--- config.mk ---
export PLATFORM = asap7
export DESIGN_NAME = id_stage_ctrl_flat
export DESIGN_NICKNAME = d
export VERILOG_FILES = /design/src/rtl/mips_defs.sv /design/src/rtl/id_stage_ctrl_if.sv /design/src/rtl/imm_ext_unit.sv /design/src/rtl/id_stage_ctrl.sv /design/src/flat_wrapper.sv
export SDC_FILE = /design/constraint.sdc
export NUM_CORES = 1
export LEC_CHECK = 0
export ABC_AREA = 1
export BUFFER_PORTS_ARGS = -buffer_cell BUFx2_ASAP7_75t_R
export CAP_MARGIN = 40
export CORE_ASPECT_RATIO = 2
export CORE_MARGIN = 0.75
export CORE_UTILIZATION = 55
export CORNER = BC
export DETAILED_ROUTE_END_ITERATION = 10
export PLACE_DENSITY = 0.81
export SKIP_CTS_REPAIR_TIMING = 1
export SKIP_LAST_GASP = 1
export SYNTH_ARGS = -nofsm -noshare
export SYNTH_HDL_FRONTEND = slang
export SYNTH_SLANG_ARGS = --single-unit
--- constraint.sdc ---
# times in ps, capacitances in fF
create_clock -name clk -period 315 [get_ports clk]
set_input_delay 31.5 -clock clk [delete_from_list [all_inputs] [get_ports clk]]
set_output_delay 31.5 -clock clk [all_outputs]
set_load 1 [all_outputs]
--- src/rtl/mips_defs.sv ---
// Shared MIPS decode definitions: opcodes, functs, ALU ops, immediate-extension modes,
// ID-stage FSM states and the opcode/funct decoder used by the decode-stage controller.
package mips_defs;

  localparam int AOP_W = 4;

  localparam logic [5:0] OP_RTYPE = 6'h00;
  localparam logic [5:0] OP_BEQ   = 6'h04;
  localparam logic [5:0] OP_BNE   = 6'h05;
  localparam logic [5:0] OP_ADDI  = 6'h08;
  localparam logic [5:0] OP_ADDIU = 6'h09;
  localparam logic [5:0] OP_SLTI  = 6'h0A;
  localparam logic [5:0] OP_SLTIU = 6'h0B;
  localparam logic [5:0] OP_ANDI  = 6'h0C;
  localparam logic [5:0] OP_ORI   = 6'h0D;
  localparam logic [5:0] OP_XORI  = 6'h0E;
  localparam logic [5:0] OP_LUI   = 6'h0F;
  localparam logic [5:0] OP_LW    = 6'h23;
  localparam logic [5:0] OP_SW    = 6'h2B;

  localparam logic [5:0] FN_SLL  = 6'h00;
  localparam logic [5:0] FN_SRL  = 6'h02;
  localparam logic [5:0] FN_SRA  = 6'h03;
  localparam logic [5:0] FN_ADD  = 6'h20;
  localparam logic [5:0] FN_ADDU = 6'h21;
  localparam logic [5:0] FN_SUB  = 6'h22;
  localparam logic [5:0] FN_SUBU = 6'h23;
  localparam logic [5:0] FN_AND  = 6'h24;
  localparam logic [5:0] FN_OR   = 6'h25;
  localparam logic [5:0] FN_XOR  = 6'h26;
  localparam logic [5:0] FN_NOR  = 6'h27;
  localparam logic [5:0] FN_SLT  = 6'h2A;
  localparam logic [5:0] FN_SLTU = 6'h2B;

  localparam logic [AOP_W-1:0] ALU_ADD  = 4'h0;
  localparam logic [AOP_W-1:0] ALU_SUB  = 4'h1;
  localparam logic [AOP_W-1:0] ALU_AND  = 4'h2;
  localparam logic [AOP_W-1:0] ALU_OR   = 4'h3;
  localparam logic [AOP_W-1:0] ALU_XOR  = 4'h4;
  localparam logic [AOP_W-1:0] ALU_NOR  = 4'h5;
  localparam logic [AOP_W-1:0] ALU_SLT  = 4'h6;
  localparam logic [AOP_W-1:0] ALU_SLTU = 4'h7;
  localparam logic [AOP_W-1:0] ALU_SLL  = 4'h8;
  localparam logic [AOP_W-1:0] ALU_SRL  = 4'h9;
  localparam logic [AOP_W-1:0] ALU_SRA  = 4'hA;
  localparam logic [AOP_W-1:0] ALU_LUI  = 4'hB;

  typedef enum logic [1:0] {
    EXT_SIGN  = 2'd0,
    EXT_ZERO  = 2'd1,
    EXT_UPPER = 2'd2,
    EXT_NONE  = 2'd3
  } ext_mode_e;

  typedef enum logic {
    RUN  = 1'b0,
    HOLD = 1'b1
  } state_e;

  typedef struct packed {
    logic             alusrc;
    logic             regdst;
    logic             memread;
    logic             memwrite;
    logic             regwrite;
    logic             branch;
    logic             illegal;
    logic             use_rs;
    logic             use_rt;
    logic [AOP_W-1:0] aluop;
    ext_mode_e        ext;
  } dec_t;

  // Undecoded encodings collapse to a NOP that only raises illegal and reads no registers.
  function automatic dec_t decode(input logic [5:0] op, input logic [5:0] fn);
    dec_t d;
    logic ok;
    d        = '0;
    d.ext    = EXT_SIGN;
    d.use_rs = 1'b1;
    ok       = 1'b1;
    case (op)
      OP_RTYPE: begin
        d.regdst   = 1'b1;
        d.regwrite = 1'b1;
        d.use_rt   = 1'b1;
        d.ext      = EXT_NONE;
        case (fn)
          FN_ADD, FN_ADDU: d.aluop = ALU_ADD;
          FN_SUB, FN_SUBU: d.aluop = ALU_SUB;
          FN_AND:          d.aluop = ALU_AND;
          FN_OR:           d.aluop = ALU_OR;
          FN_XOR:          d.aluop = ALU_XOR;
          FN_NOR:          d.aluop = ALU_NOR;
          FN_SLT:          d.aluop = ALU_SLT;
          FN_SLTU:         d.aluop = ALU_SLTU;
          FN_SLL:          d.aluop = ALU_SLL;
          FN_SRL:          d.aluop = ALU_SRL;
          FN_SRA:          d.aluop = ALU_SRA;
          default:         ok = 1'b0;
        endcase
      end
      OP_ADDI, OP_ADDIU: begin d.alusrc = 1'b1; d.regwrite = 1'b1; d.aluop = ALU_ADD; end
      OP_SLTI:  begin d.alusrc = 1'b1; d.regwrite = 1'b1; d.aluop = ALU_SLT;  end
      OP_SLTIU: begin d.alusrc = 1'b1; d.regwrite = 1'b1; d.aluop = ALU_SLTU; end
      OP_ANDI:  begin d.alusrc = 1'b1; d.regwrite = 1'b1; d.aluop = ALU_AND; d.ext = EXT_ZERO; end
      OP_ORI:   begin d.alusrc = 1'b1; d.regwrite = 1'b1; d.aluop = ALU_OR;  d.ext = EXT_ZERO; end
      OP_XORI:  begin d.alusrc = 1'b1; d.regwrite = 1'b1; d.aluop = ALU_XOR; d.ext = EXT_ZERO; end
      OP_LUI: begin
        d.alusrc   = 1'b1;
        d.regwrite = 1'b1;
        d.aluop    = ALU_LUI;
        d.ext      = EXT_UPPER;
        d.use_rs   = 1'b0;
      end
      OP_LW: begin d.alusrc = 1'b1; d.memread = 1'b1; d.regwrite = 1'b1; d.aluop = ALU_ADD; end
      OP_SW: begin d.alusrc = 1'b1; d.memwrite = 1'b1; d.use_rt = 1'b1; d.aluop = ALU_ADD; end
      OP_BEQ, OP_BNE: begin d.branch = 1'b1; d.use_rt = 1'b1; d.aluop = ALU_SUB; end
      default: ok = 1'b0;
    endcase
    if (!ok) begin
      d         = '0;
      d.illegal = 1'b1;
      d.ext     = EXT_NONE;
    end
    return d;
  endfunction

endpackage

--- src/rtl/id_stage_ctrl_if.sv ---
// IF-side request, EX-side hazard inputs and ID/EX outputs of the decode-stage controller.
// Optional stall_count signal present when ID_STALL_CNT_EN is defined.
interface id_stage_ctrl_if #(
  parameter int XLEN  = 32,
  parameter int AOP_W = 4
);
  logic             if_valid;
  logic [XLEN-1:0]  if_instr;
  logic [XLEN-1:0]  if_pc;
  logic             flush;
  logic             ex_memread;
  logic [4:0]       ex_rt;
  logic             stall_if;
  logic             id_valid;
  logic [XLEN-1:0]  id_pc;
  logic [4:0]       id_rs;
  logic [4:0]       id_rt;
  logic [4:0]       id_rd;
  logic [XLEN-1:0]  id_imm_ext;
  logic             id_ext_sign;
  logic             id_alusrc;
  logic             id_regdst;
  logic             id_memread;
  logic             id_memwrite;
  logic             id_regwrite;
  logic             id_branch;
  logic [AOP_W-1:0] id_aluop;
  logic             id_illegal;
`ifdef ID_STALL_CNT_EN
  logic [31:0]      stall_count;
`endif

  modport master (
    output if_valid, if_instr, if_pc, flush, ex_memread, ex_rt,
    input  stall_if, id_valid, id_pc, id_rs, id_rt, id_rd, id_imm_ext, id_ext_sign,
           id_alusrc, id_regdst, id_memread, id_memwrite, id_regwrite, id_branch,
           id_aluop, id_illegal
`ifdef ID_STALL_CNT_EN
    , input stall_count
`endif
  );

  modport slave (
    input  if_valid, if_instr, if_pc, flush, ex_memread, ex_rt,
    output stall_if, id_valid, id_pc, id_rs, id_rt, id_rd, id_imm_ext, id_ext_sign,
           id_alusrc, id_regdst, id_memread, id_memwrite, id_regwrite, id_branch,
           id_aluop, id_illegal
`ifdef ID_STALL_CNT_EN
    , output stall_count
`endif
  );
endinterface

--- src/rtl/imm_ext_unit.sv ---
// Combinational immediate extender: sign, zero, upper-half placement, or zero for R-type.
module imm_ext_unit
  import mips_defs::*;
#(
  parameter int XLEN  = 32,
  parameter int IMM_W = 16
) (
  input  logic [IMM_W-1:0] i_imm,
  input  ext_mode_e        i_mode,
  output logic [XLEN-1:0]  o_ext
);
  always_comb begin
    o_ext = '0;
    case (i_mode)
      EXT_SIGN:  o_ext = {{(XLEN-IMM_W){i_imm[IMM_W-1]}}, i_imm};
      EXT_ZERO:  o_ext = {{(XLEN-IMM_W){1'b0}}, i_imm};
      EXT_UPPER: o_ext = {i_imm, {(XLEN-IMM_W){1'b0}}};
      default:   o_ext = '0;
    endcase
  end
endmodule

--- src/rtl/id_stage_ctrl.sv ---
// MIPS decode stage: IF/ID register, opcode decode, load-use stall FSM and ID/EX register.
// Define ID_STALL_CNT_EN to add a saturating count of load-use bubbles on stall_count.
module id_stage_ctrl #(
  parameter int XLEN  = 32,
  parameter int IMM_W = 16,
  parameter int AOP_W = mips_defs::AOP_W
) (
  input logic           clk,
  input logic           rst,
  id_stage_ctrl_if.slave bus
);
  import mips_defs::*;

  logic            r_ifid_valid;
  logic [XLEN-1:0] r_ifid_instr;
  logic [XLEN-1:0] r_ifid_pc;
  state_e          r_state;
  state_e          w_state_nxt;
  dec_t            w_dec;
  logic [4:0]      w_rs, w_rt, w_rd;
  logic [XLEN-1:0] w_imm_ext;
  logic            w_hazard, w_stall, w_issue;

  assign w_rs  = r_ifid_instr[25:21];
  assign w_rt  = r_ifid_instr[20:16];
  assign w_rd  = r_ifid_instr[15:11];
  assign w_dec = decode(r_ifid_instr[31:26], r_ifid_instr[5:0]);

  assign w_hazard = r_ifid_valid && bus.ex_memread && (bus.ex_rt != 5'd0) &&
                    ((w_dec.use_rs && (w_rs == bus.ex_rt)) ||
                     (w_dec.use_rt && (w_rt == bus.ex_rt)));

  // Flush and reset override any stall decision and force the FSM back to RUN.
  always_comb begin
    w_state_nxt = r_state;
    w_stall     = 1'b0;
    case (r_state)
      RUN: begin
        if (w_hazard) begin
          w_stall     = 1'b1;
          w_state_nxt = HOLD;
        end
      end
      HOLD: begin
        if (w_hazard) w_stall = 1'b1;
        else          w_state_nxt = RUN;
      end
      default: w_state_nxt = RUN;
    endcase
    if (bus.flush || rst) begin
      w_stall     = 1'b0;
      w_state_nxt = RUN;
    end
  end

  assign bus.stall_if = w_stall;
  assign w_issue      = r_ifid_valid && !w_stall && !bus.flush;

  always_ff @(posedge clk) begin
    if (rst) r_state <= RUN;
    else     r_state <= w_state_nxt;
  end

  // IF/ID stage
  always_ff @(posedge clk) begin
    if (rst || bus.flush) r_ifid_valid <= 1'b0;
    else if (!w_stall)    r_ifid_valid <= bus.if_valid;
  end

  always_ff @(posedge clk) begin
    if (!w_stall) begin
      r_ifid_instr <= bus.if_instr;
      r_ifid_pc    <= bus.if_pc;
    end
  end

  imm_ext_unit #(.XLEN(XLEN), .IMM_W(IMM_W)) u_imm_ext (
    .i_imm  (r_ifid_instr[IMM_W-1:0]),
    .i_mode (w_dec.ext),
    .o_ext  (w_imm_ext)
  );

  // ID/EX stage: bubbles clear every field, not only the enables.
  always_ff @(posedge clk) begin
    if (rst || !w_issue) begin
      bus.id_valid    <= 1'b0;
      bus.id_pc       <= '0;
      bus.id_rs       <= '0;
      bus.id_rt       <= '0;
      bus.id_rd       <= '0;
      bus.id_imm_ext  <= '0;
      bus.id_ext_sign <= 1'b0;
      bus.id_alusrc   <= 1'b0;
      bus.id_regdst   <= 1'b0;
      bus.id_memread  <= 1'b0;
      bus.id_memwrite <= 1'b0;
      bus.id_regwrite <= 1'b0;
      bus.id_branch   <= 1'b0;
      bus.id_aluop    <= '0;
      bus.id_illegal  <= 1'b0;
    end else begin
      bus.id_valid    <= 1'b1;
      bus.id_pc       <= r_ifid_pc;
      bus.id_rs       <= w_rs;
      bus.id_rt       <= w_rt;
      bus.id_rd       <= w_rd;
      bus.id_imm_ext  <= w_imm_ext;
      bus.id_ext_sign <= (w_dec.ext == EXT_SIGN);
      bus.id_alusrc   <= w_dec.alusrc;
      bus.id_regdst   <= w_dec.regdst;
      bus.id_memread  <= w_dec.memread;
      bus.id_memwrite <= w_dec.memwrite;
      bus.id_regwrite <= w_dec.regwrite;
      bus.id_branch   <= w_dec.branch;
      bus.id_aluop    <= w_dec.aluop;
      bus.id_illegal  <= w_dec.illegal;
    end
  end

`ifdef ID_STALL_CNT_EN
  logic [31:0] r_stall_cnt;

  always_ff @(posedge clk) begin
    if (rst)                                   r_stall_cnt <= '0;
    else if (w_stall && (r_stall_cnt != '1))   r_stall_cnt <= r_stall_cnt + 32'd1;
  end

  assign bus.stall_count = r_stall_cnt;
`endif

endmodule
--- src/flat_wrapper.sv ---
// flat-port wrapper written by rule: the top's interface ports become plain ports
module id_stage_ctrl_flat import mips_defs::*;
#(
  parameter int XLEN  = 32,
  parameter int IMM_W = 16,
  parameter int AOP_W = mips_defs::AOP_W
)
  (clk, rst, bus_if_valid, bus_if_instr, bus_if_pc, bus_flush, bus_ex_memread, bus_ex_rt, bus_stall_if, bus_id_valid, bus_id_pc, bus_id_rs, bus_id_rt, bus_id_rd, bus_id_imm_ext, bus_id_ext_sign, bus_id_alusrc, bus_id_regdst, bus_id_memread, bus_id_memwrite, bus_id_regwrite, bus_id_branch, bus_id_aluop, bus_id_illegal);
  id_stage_ctrl_if #(.XLEN(XLEN), .AOP_W(AOP_W)) bus_i ();
  input logic clk;
  input logic rst;
  input wire logic [$bits(bus_i.if_valid)-1:0] bus_if_valid;
  input wire logic [$bits(bus_i.if_instr)-1:0] bus_if_instr;
  input wire logic [$bits(bus_i.if_pc)-1:0] bus_if_pc;
  input wire logic [$bits(bus_i.flush)-1:0] bus_flush;
  input wire logic [$bits(bus_i.ex_memread)-1:0] bus_ex_memread;
  input wire logic [$bits(bus_i.ex_rt)-1:0] bus_ex_rt;
  output wire logic [$bits(bus_i.stall_if)-1:0] bus_stall_if;
  output wire logic [$bits(bus_i.id_valid)-1:0] bus_id_valid;
  output wire logic [$bits(bus_i.id_pc)-1:0] bus_id_pc;
  output wire logic [$bits(bus_i.id_rs)-1:0] bus_id_rs;
  output wire logic [$bits(bus_i.id_rt)-1:0] bus_id_rt;
  output wire logic [$bits(bus_i.id_rd)-1:0] bus_id_rd;
  output wire logic [$bits(bus_i.id_imm_ext)-1:0] bus_id_imm_ext;
  output wire logic [$bits(bus_i.id_ext_sign)-1:0] bus_id_ext_sign;
  output wire logic [$bits(bus_i.id_alusrc)-1:0] bus_id_alusrc;
  output wire logic [$bits(bus_i.id_regdst)-1:0] bus_id_regdst;
  output wire logic [$bits(bus_i.id_memread)-1:0] bus_id_memread;
  output wire logic [$bits(bus_i.id_memwrite)-1:0] bus_id_memwrite;
  output wire logic [$bits(bus_i.id_regwrite)-1:0] bus_id_regwrite;
  output wire logic [$bits(bus_i.id_branch)-1:0] bus_id_branch;
  output wire logic [$bits(bus_i.id_aluop)-1:0] bus_id_aluop;
  output wire logic [$bits(bus_i.id_illegal)-1:0] bus_id_illegal;
  assign bus_i.if_valid = bus_if_valid;
  assign bus_i.if_instr = bus_if_instr;
  assign bus_i.if_pc = bus_if_pc;
  assign bus_i.flush = bus_flush;
  assign bus_i.ex_memread = bus_ex_memread;
  assign bus_i.ex_rt = bus_ex_rt;
  assign bus_stall_if = bus_i.stall_if;
  assign bus_id_valid = bus_i.id_valid;
  assign bus_id_pc = bus_i.id_pc;
  assign bus_id_rs = bus_i.id_rs;
  assign bus_id_rt = bus_i.id_rt;
  assign bus_id_rd = bus_i.id_rd;
  assign bus_id_imm_ext = bus_i.id_imm_ext;
  assign bus_id_ext_sign = bus_i.id_ext_sign;
  assign bus_id_alusrc = bus_i.id_alusrc;
  assign bus_id_regdst = bus_i.id_regdst;
  assign bus_id_memread = bus_i.id_memread;
  assign bus_id_memwrite = bus_i.id_memwrite;
  assign bus_id_regwrite = bus_i.id_regwrite;
  assign bus_id_branch = bus_i.id_branch;
  assign bus_id_aluop = bus_i.id_aluop;
  assign bus_id_illegal = bus_i.id_illegal;
  id_stage_ctrl #(.XLEN(XLEN), .IMM_W(IMM_W), .AOP_W(AOP_W)) u_core (.clk(clk), .rst(rst), .bus(bus_i));
endmodule
==> out/qor.yml, run 1 <==
place_worst_setup_slack_ps: 51.4
clock_skew_ps: 7.20
final_max_slew_viol_count: 0
crit_chain: "INVx3 -> NAND2x2 -> NOR2x1 -> NAND2x1 -> NAND2x1 -> INVx1 -> NAND2x1 -> AOI21x1 -> NOR2x2 -> NAND2x1 -> INVx1 -> BUFx2"
instances_no_fill: 1231
synth_area_leaders: "DFFHQNx1_ASAP7_75t_R, NOR3x1_ASAP7_75t_R, NOR2x1_ASAP7_75t_R"
yosysTopAreaCellShare_pct: 43.1
total_leakage_power_nw: 74.1
synth_cells: 785
critPathRequiredTime_ps: 284
tritoncts: "built"
drv.max_cap_violation_count: 0
crit_fanout: 5
vias: 6882
drc: 0
congestion_overflow_gr: 0
hold_path_class: "primary input to flop"
floorplan.die_area_um2: 240
ys_ff_latch: 157
synth_top_area_cell: "DFFHQNx1_ASAP7_75t_R"
seq_power_share_pct: 44.7
post-layout-total-power_w: 0.00174
crit_slowest_cell: "DFFHQNx2_ASAP7_75t_R"
final.setup.worst_slack_ps: 12.3
routed_wl_um: 1960
grt_pass1_wl_um: 2940
boundaryPins: 167
hold_viol: 0
detailroute.wirelength.m4_um: 149
most_common_cell_in_the_synthesized_netlist: "INVx1_ASAP7_75t_R"
setup_total_negative_slack_ps: 0
m3_wirelength_um: 1120
cts_htree_levels: 4
portBuffers: 166
initial_utilization_pct: 55.9
netlist_top_cells_count: "INVx1_ASAP7_75t_R, DFFHQNx1_ASAP7_75t_R, NOR2x1_ASAP7_75t_R"
syn-cell-area_um2: 106
final.fill_count: 848
antenna_left: 0
place_congestion: 0.607
clock_tree.buffer_depth: 2
synth.lib_cells_used.distinct: 28
p_sw_share_pct: 24.0
synth-warning-count: 1
ir_worst_vdd_mv: 6.02
fraction_of_the_cycle_the_final_worst_path_needs_pct: 96.1
cell_internal_pwr_w: 0.00132
final_core_util_pct: 71.6
drive_gt1_share_pct: 37.5
clock-root-buffer: "BUFx4_ASAP7_75t_R"
synthToLayoutAreaGrowth_pct: 28.1
syn_nets: 859
path_class: "flop to primary output"
pin_count_of_the_biggest_net_entering_global_routing: 39
detailedRoute.firstIterationViolations: 76
clk_latency_ps: 66
net_switching_component_of_the_power_w: 0.000418
cp_top_family: "simple AND/OR/NAND/NOR gates"
routedWlPerCell_um: 1.59
critPathCaptureType: "primary output"
max_slew_margin_pct: 68.0
dp.final_hpwl_um: 1420
cts_num_sinks: 157
floorplan.die.width_um: 11.3
layout_min_cycle_time_ps: 303
fp.coreArea_um2: 190
regToRegSetupSlack_ps: 50
cpPeakStageDelay_ps: 51
grt.total_usage_pct: 9.85
final_net_count: 1148
ys_seq_area_share_pct: 43.1
upper_clock_frequency_limit_ghz: 3.30
m2Wirelength_um: 610
critical_path_buf_inv_count: 4
critPathLaunchType: "flop"
status: "complete, no violations"
synthesis.area_per_instance_um2: 0.135
antenna_cells: 0
chip_height_um: 21.2
site_rows: 72
first_global_vias: 6341
cts.reportedPaths.clkPinSlew_ps: 15
clock_power_share_pct: 44.2
drt_via_density: 5.59
rsz0062_at_grt: "false"
place_inst: 1067
synth_ff_type: "DFFHQNx1_ASAP7_75t_R"
critPathArrivalTime_ps: 271
finalSetupViolations: 0
total_clock_buffers_created_by_cts: 17
cp_common_cell: "NAND2x1_ASAP7_75t_R"
worstMarginPinSlew_ps: 102
power_density_mw_per_mm2: 12800
postSynth.asyncResetShare_pct: 0
pwr-share-comb_pct: 11.0
drt_pass1_iterations: 4
power by group through the flow:
stage                     clock network, W  registers [W]  logic [W]
after CTS                         0.000778       0.000779   0.000156
after detailed placement                 0       0.000801   0.000156
final                             0.000770       0.000779   0.000192
after floorplan                          0       0.000796   0.000121
after global placement                   0       0.000800   0.000153
after global routing              0.000801       0.000780   0.000201
cell usage in the layout, fill, tap and decap left out:
cell type	synthesis	layout
BUFx2_ASAP7_75t_R	24	299
INVx1_ASAP7_75t_R	171	167
DFFHQNx1_ASAP7_75t_R	157	152
NOR2x1_ASAP7_75t_R	131	129
NOR3x1_ASAP7_75t_R	100	100
AOI21x1_ASAP7_75t_R	70	70
NAND2x1_ASAP7_75t_R	21	21
AOI22x1_ASAP7_75t_R	17	17
BUFx10_ASAP7_75t_R	0	16
NOR2x2_ASAP7_75t_R	11	13
BUFx3_ASAP7_75t_R	12	13
XOR2x2_ASAP7_75t_R	9	9
AND3x1_ASAP7_75t_R	8	8
AND2x2_ASAP7_75t_R	7	7
OA21x2_ASAP7_75t_R	7	7
INVx3_ASAP7_75t_R	1	6
INVx2_ASAP7_75t_R	4	6
NAND3x1_ASAP7_75t_R	6	6
NAND2x2_ASAP7_75t_R	5	5
DFFHQNx2_ASAP7_75t_R	0	5
XNOR2x2_ASAP7_75t_R	4	4
OAI21x1_ASAP7_75t_R	4	4
BUFx4f_ASAP7_75t_R	4	4
BUFx6f_ASAP7_75t_R	3	4
AO21x1_ASAP7_75t_R	3	3
OA211x2_ASAP7_75t_R	2	2
BUFx12_ASAP7_75t_R	0	2
BUFx24_ASAP7_75t_R	0	2
OR3x1_ASAP7_75t_R	1	1
AND4x1_ASAP7_75t_R	1	1
BUFx4_ASAP7_75t_R	0	1
INVx6_ASAP7_75t_R	0	1
INVx5_ASAP7_75t_R	0	1
BUFx16f_ASAP7_75t_R	0	1
tightest hold or removal path, cell delays in order:
cell                 delay (ps)
BUFx2_ASAP7_75t_R            10
BUFx2_ASAP7_75t_R            12
BUFx2_ASAP7_75t_R            12
AOI21x1_ASAP7_75t_R           6
NOR2x1_ASAP7_75t_R            7
sequential cells by signal (all words and copies together) (netlist names):
name / cells
u_core.bus.id_imm_ext: 32
u_core.bus.id_pc: 32
u_core.r_ifid_instr: 32
u_core.r_ifid_pc: 32
u_core.bus.id_rd: 5
u_core.bus.id_rs: 5
u_core.bus.id_rt: 5
u_core.bus.id_aluop: 4
u_core.bus.id_alusrc: 1
u_core.bus.id_branch: 1
u_core.bus.id_ext_sign: 1
u_core.bus.id_illegal: 1
u_core.bus.id_memread: 1
u_core.bus.id_memwrite: 1
u_core.bus.id_regdst: 1
u_core.bus.id_regwrite: 1
u_core.bus.id_valid: 1
u_core.r_ifid_valid: 1
logic make-up after synthesis:
group / after synthesis / share of synthesized area (%)
simple gates: 291 / 32.1
buf+inv: 221 / 11.2
flops: 157 / 43.1
compound gates: 103 / 11.6
xor+xnor: 13 / 1.96
layer usage:
layer,global-route usage (%),up-vias,share of wire (%)
M7,0,-,0
M6,0,0,0
M5,3.99,0,4.1
M4,3.73,103,7.6
M3,22.7,309,57
M2,16.9,3508,31
M1,-,2962,-
final timing paths:
kind | to | from | cells past startpoint
min | u_core.r_ifid_pc[7] | bus_if_pc[7] | 5
max reg2reg | u_core.bus.id_imm_ext[28] | u_core.r_ifid_instr[5] | 11
min reg2reg | u_core.bus.id_pc[29] | u_core.r_ifid_pc[29] | 1
max | bus_stall_if | u_core.r_ifid_instr[5] | 12
area by class of cell:
class,instances,area (um^2),area share [%]
multi-input cells,407,48.7,35.8
clock buffers,27,5.32,3.91
clock inverters,5,0.437,0.322
well taps,144,4.20,3.09
inverters,176,7.87,5.79
flip-flops and latches,157,45.9,33.7
repair buffers,315,23.7,17.4
per-stage QoR:
step | hold slack [ps] | instance area (um^2)
floorplan | 33.6 | 106
global placement | 36.5 | 120
detailed placement | 36.7 | 121
CTS | -22.8 | 126
global route | 0.681 | 136
finish | 2.82 | 136
Note: power is estimated with default switching activity, not from simulation.
==> run 2, diff against run 1 <==
--- a/config.mk
+++ b/config.mk
@@ -8,7 +8,7 @@
 export ABC_AREA = 1
 export BUFFER_PORTS_ARGS = -buffer_cell BUFx2_ASAP7_75t_R
 export CAP_MARGIN = 40
-export CORE_ASPECT_RATIO = 2
+export CORE_ASPECT_RATIO = 1.5
 export CORE_MARGIN = 0.75
 export CORE_UTILIZATION = 55
 export CORNER = BC
==> out/qor.yml, run 2 (synthesized netlist as in run 1, its figures left out) <==
final_max_slew_viol_count: 0  # unchanged
clock_tree.buffer_depth: 2  # unchanged
beginning_of_the_worst_hold_path: "bus_if_instr[30]"  # was bus_if_pc[7]
site_rows: 62  # was 72
routed_wl_um: 1930  # was 1960 um
crit_fanout: 6  # was 5
pin_count_of_the_biggest_net_entering_global_routing: 57  # was 39
fraction_of_the_cycle_the_final_worst_path_needs_pct: 96.2  # was 96.1%
synthToLayoutAreaGrowth_pct: 26.3  # was 28.1%
chip_height_um: 18.5  # was 21.2 um
critPathCaptureType: "primary output"  # unchanged
cts_num_sinks: 157  # unchanged
instances_no_fill: 1204  # was 1231
final_net_count: 1144  # was 1148
setup_total_negative_slack_ps: 0  # unchanged
antenna_cells: 0  # unchanged
cts.reportedPaths.clkPinSlew_ps: 12  # was 15 ps
floorplan.die_area_um2: 238  # was 240 um^2
worstMarginPinSlew_ps: 134  # was 102 ps
place_inst: 1045  # was 1067
layout_min_cycle_time_ps: 303  # about the same
clock-root-buffer: "BUFx4_ASAP7_75t_R"  # unchanged
final_cell_mix: "BUFx2_ASAP7_75t_R, INVx1_ASAP7_75t_R, DFFHQNx1_ASAP7_75t_R"  # unchanged
hold_path_class: "primary input to flop"  # unchanged
floorplan.die.width_um: 12.8  # was 11.3 um
drive_gt1_share_pct: 36.8  # was 37.5%
critPathRequiredTime_ps: 284  # about the same
initial_utilization_pct: 56.2  # was 55.9%
cts_htree_levels: 4  # unchanged
path_class: "flop to primary output"  # unchanged
dp.final_hpwl_um: 1360  # was 1420 um
total_clock_buffers_created_by_cts: 17  # unchanged
final.setup.worst_slack_ps: 12.0  # was 12.3 ps
grt_pass1_wl_um: 2920  # was 2940 um
first_global_vias: 6541  # was 6341
grt.total_usage_pct: 9.67  # was 9.85%
multi_input_area_um2: 48.7  # unchanged
startpoint: "u_core.r_ifid_instr[2]"  # was u_core.r_ifid_instr[5]
antenna_left: 0  # unchanged
worst_r2r_start: "u_core.r_ifid_instr[27]"  # was u_core.r_ifid_instr[5]
portBuffers: 166  # unchanged
drt_via_density: 5.80  # was 5.59
status: "complete, no violations"  # unchanged
fp.coreArea_um2: 189  # was 190 um^2
drv.max_cap_violation_count: 0  # unchanged
critPathArrivalTime_ps: 272  # was 271 ps
vias: 6979  # was 6882
boundaryPins: 167  # unchanged
place_worst_setup_slack_ps: 53.8  # was 51.4 ps
drt_pass1_iterations: 4  # unchanged
most_common_cell_after_layout_fill_and_taps_aside: "BUFx2_ASAP7_75t_R"  # unchanged
ir_worst_vdd_mv: 9.42  # was 6.02 mV
clock_skew_ps: 4.82  # was 7.20 ps
place_congestion: 0.578  # was 0.607
clk_latency_ps: 63  # was 66 ps
total_area_of_sequential_cells_um2: 45.8  # was 45.9 um^2
max_slew_margin_pct: 58.0  # was 68.0%
power_density_mw_per_mm2: 12400  # was 12800 mW/mm^2
congestion_overflow_gr: 0  # unchanged
final.fill_count: 867  # was 848
routedWlPerCell_um: 1.60  # was 1.59 um
upper_clock_frequency_limit_ghz: 3.30  # about the same
critPathLaunchType: "flop"  # unchanged
tritoncts: "built"  # unchanged
finalSetupViolations: 0  # unchanged
drc: 0  # unchanged
total_leakage_power_nw: 72.8  # was 74.1 nW
detailedRoute.firstIterationViolations: 63  # was 76
hold_viol: 0  # unchanged
run 2: changes by cell type in the layout (fill, tap and decap cells not counted), sizes merged:
cell	before	now
BUF	342	337
INV	181	179
run 2: final timing paths:
kind,end,slack [ps],depth (start not counted)
min,u_core.r_ifid_instr[30],5,4
max,bus_stall_if,12,10
max reg2reg,u_core.r_ifid_pc[13],47,11
min reg2reg,u_core.bus.id_pc[18],35,1
run 2: final cells by class:
class	instances	share of cell area [%]
Multi-Input combinational cell	407	36.3
Sequential cell	157	34.2
Timing Repair Buffer	311	17.3
Inverter	176	5.85
Clock buffer	26	3.54
Tap cell	124	2.70
Clock inverter	3	0.207
run 2: worst max-delay path, cell delays in order, from the launching register on:
cell and delay, ps:
DFFHQNx1_ASAP7_75t_R 56, INVx1_ASAP7_75t_R 27, NAND2x1_ASAP7_75t_R 22, NOR3x1_ASAP7_75t_R 19, AOI21x1_ASAP7_75t_R 13, NAND2x1_ASAP7_75t_R 8
AOI21x1_ASAP7_75t_R 13, NOR2x2_ASAP7_75t_R 14, NAND2x1_ASAP7_75t_R 14, INVx1_ASAP7_75t_R 9, BUFx2_ASAP7_75t_R 15
run 2: per-stage QoR:
| stage | util [%] | hold slack, ps | power [W] | area (um^2) |
|---|---|---|---|---|
| after floorplan | - | 33.6 | 0.000917 | 106 |
| after global placement | 63.3 | 36.3 | 0.000953 | 120 |
| after detailed placement | 63.3 | 36.9 | 0.000954 | 120 |
| after CTS | 66.0 | -21.1 | 0.00164 | 125 |
| after global routing | 71.0 | 1.73 | 0.00170 | 134 |
| final | 71.0 | 5.12 | 0.00167 | 134 |
run 2: report_power, final:
part           internal (W)  leakage, nW  switching, W
Combinational     0.0000868         43.1      0.000102
Sequential         0.000759         25.0     0.0000199
Clock              0.000418         4.64      0.000279
run 2: metal layers:
metal  track usage, %  wire length, um
M4               3.70              131
M3               22.1             1080
M5               4.23               91
M2               16.8              625
M7                  0                0
M6                  0                0
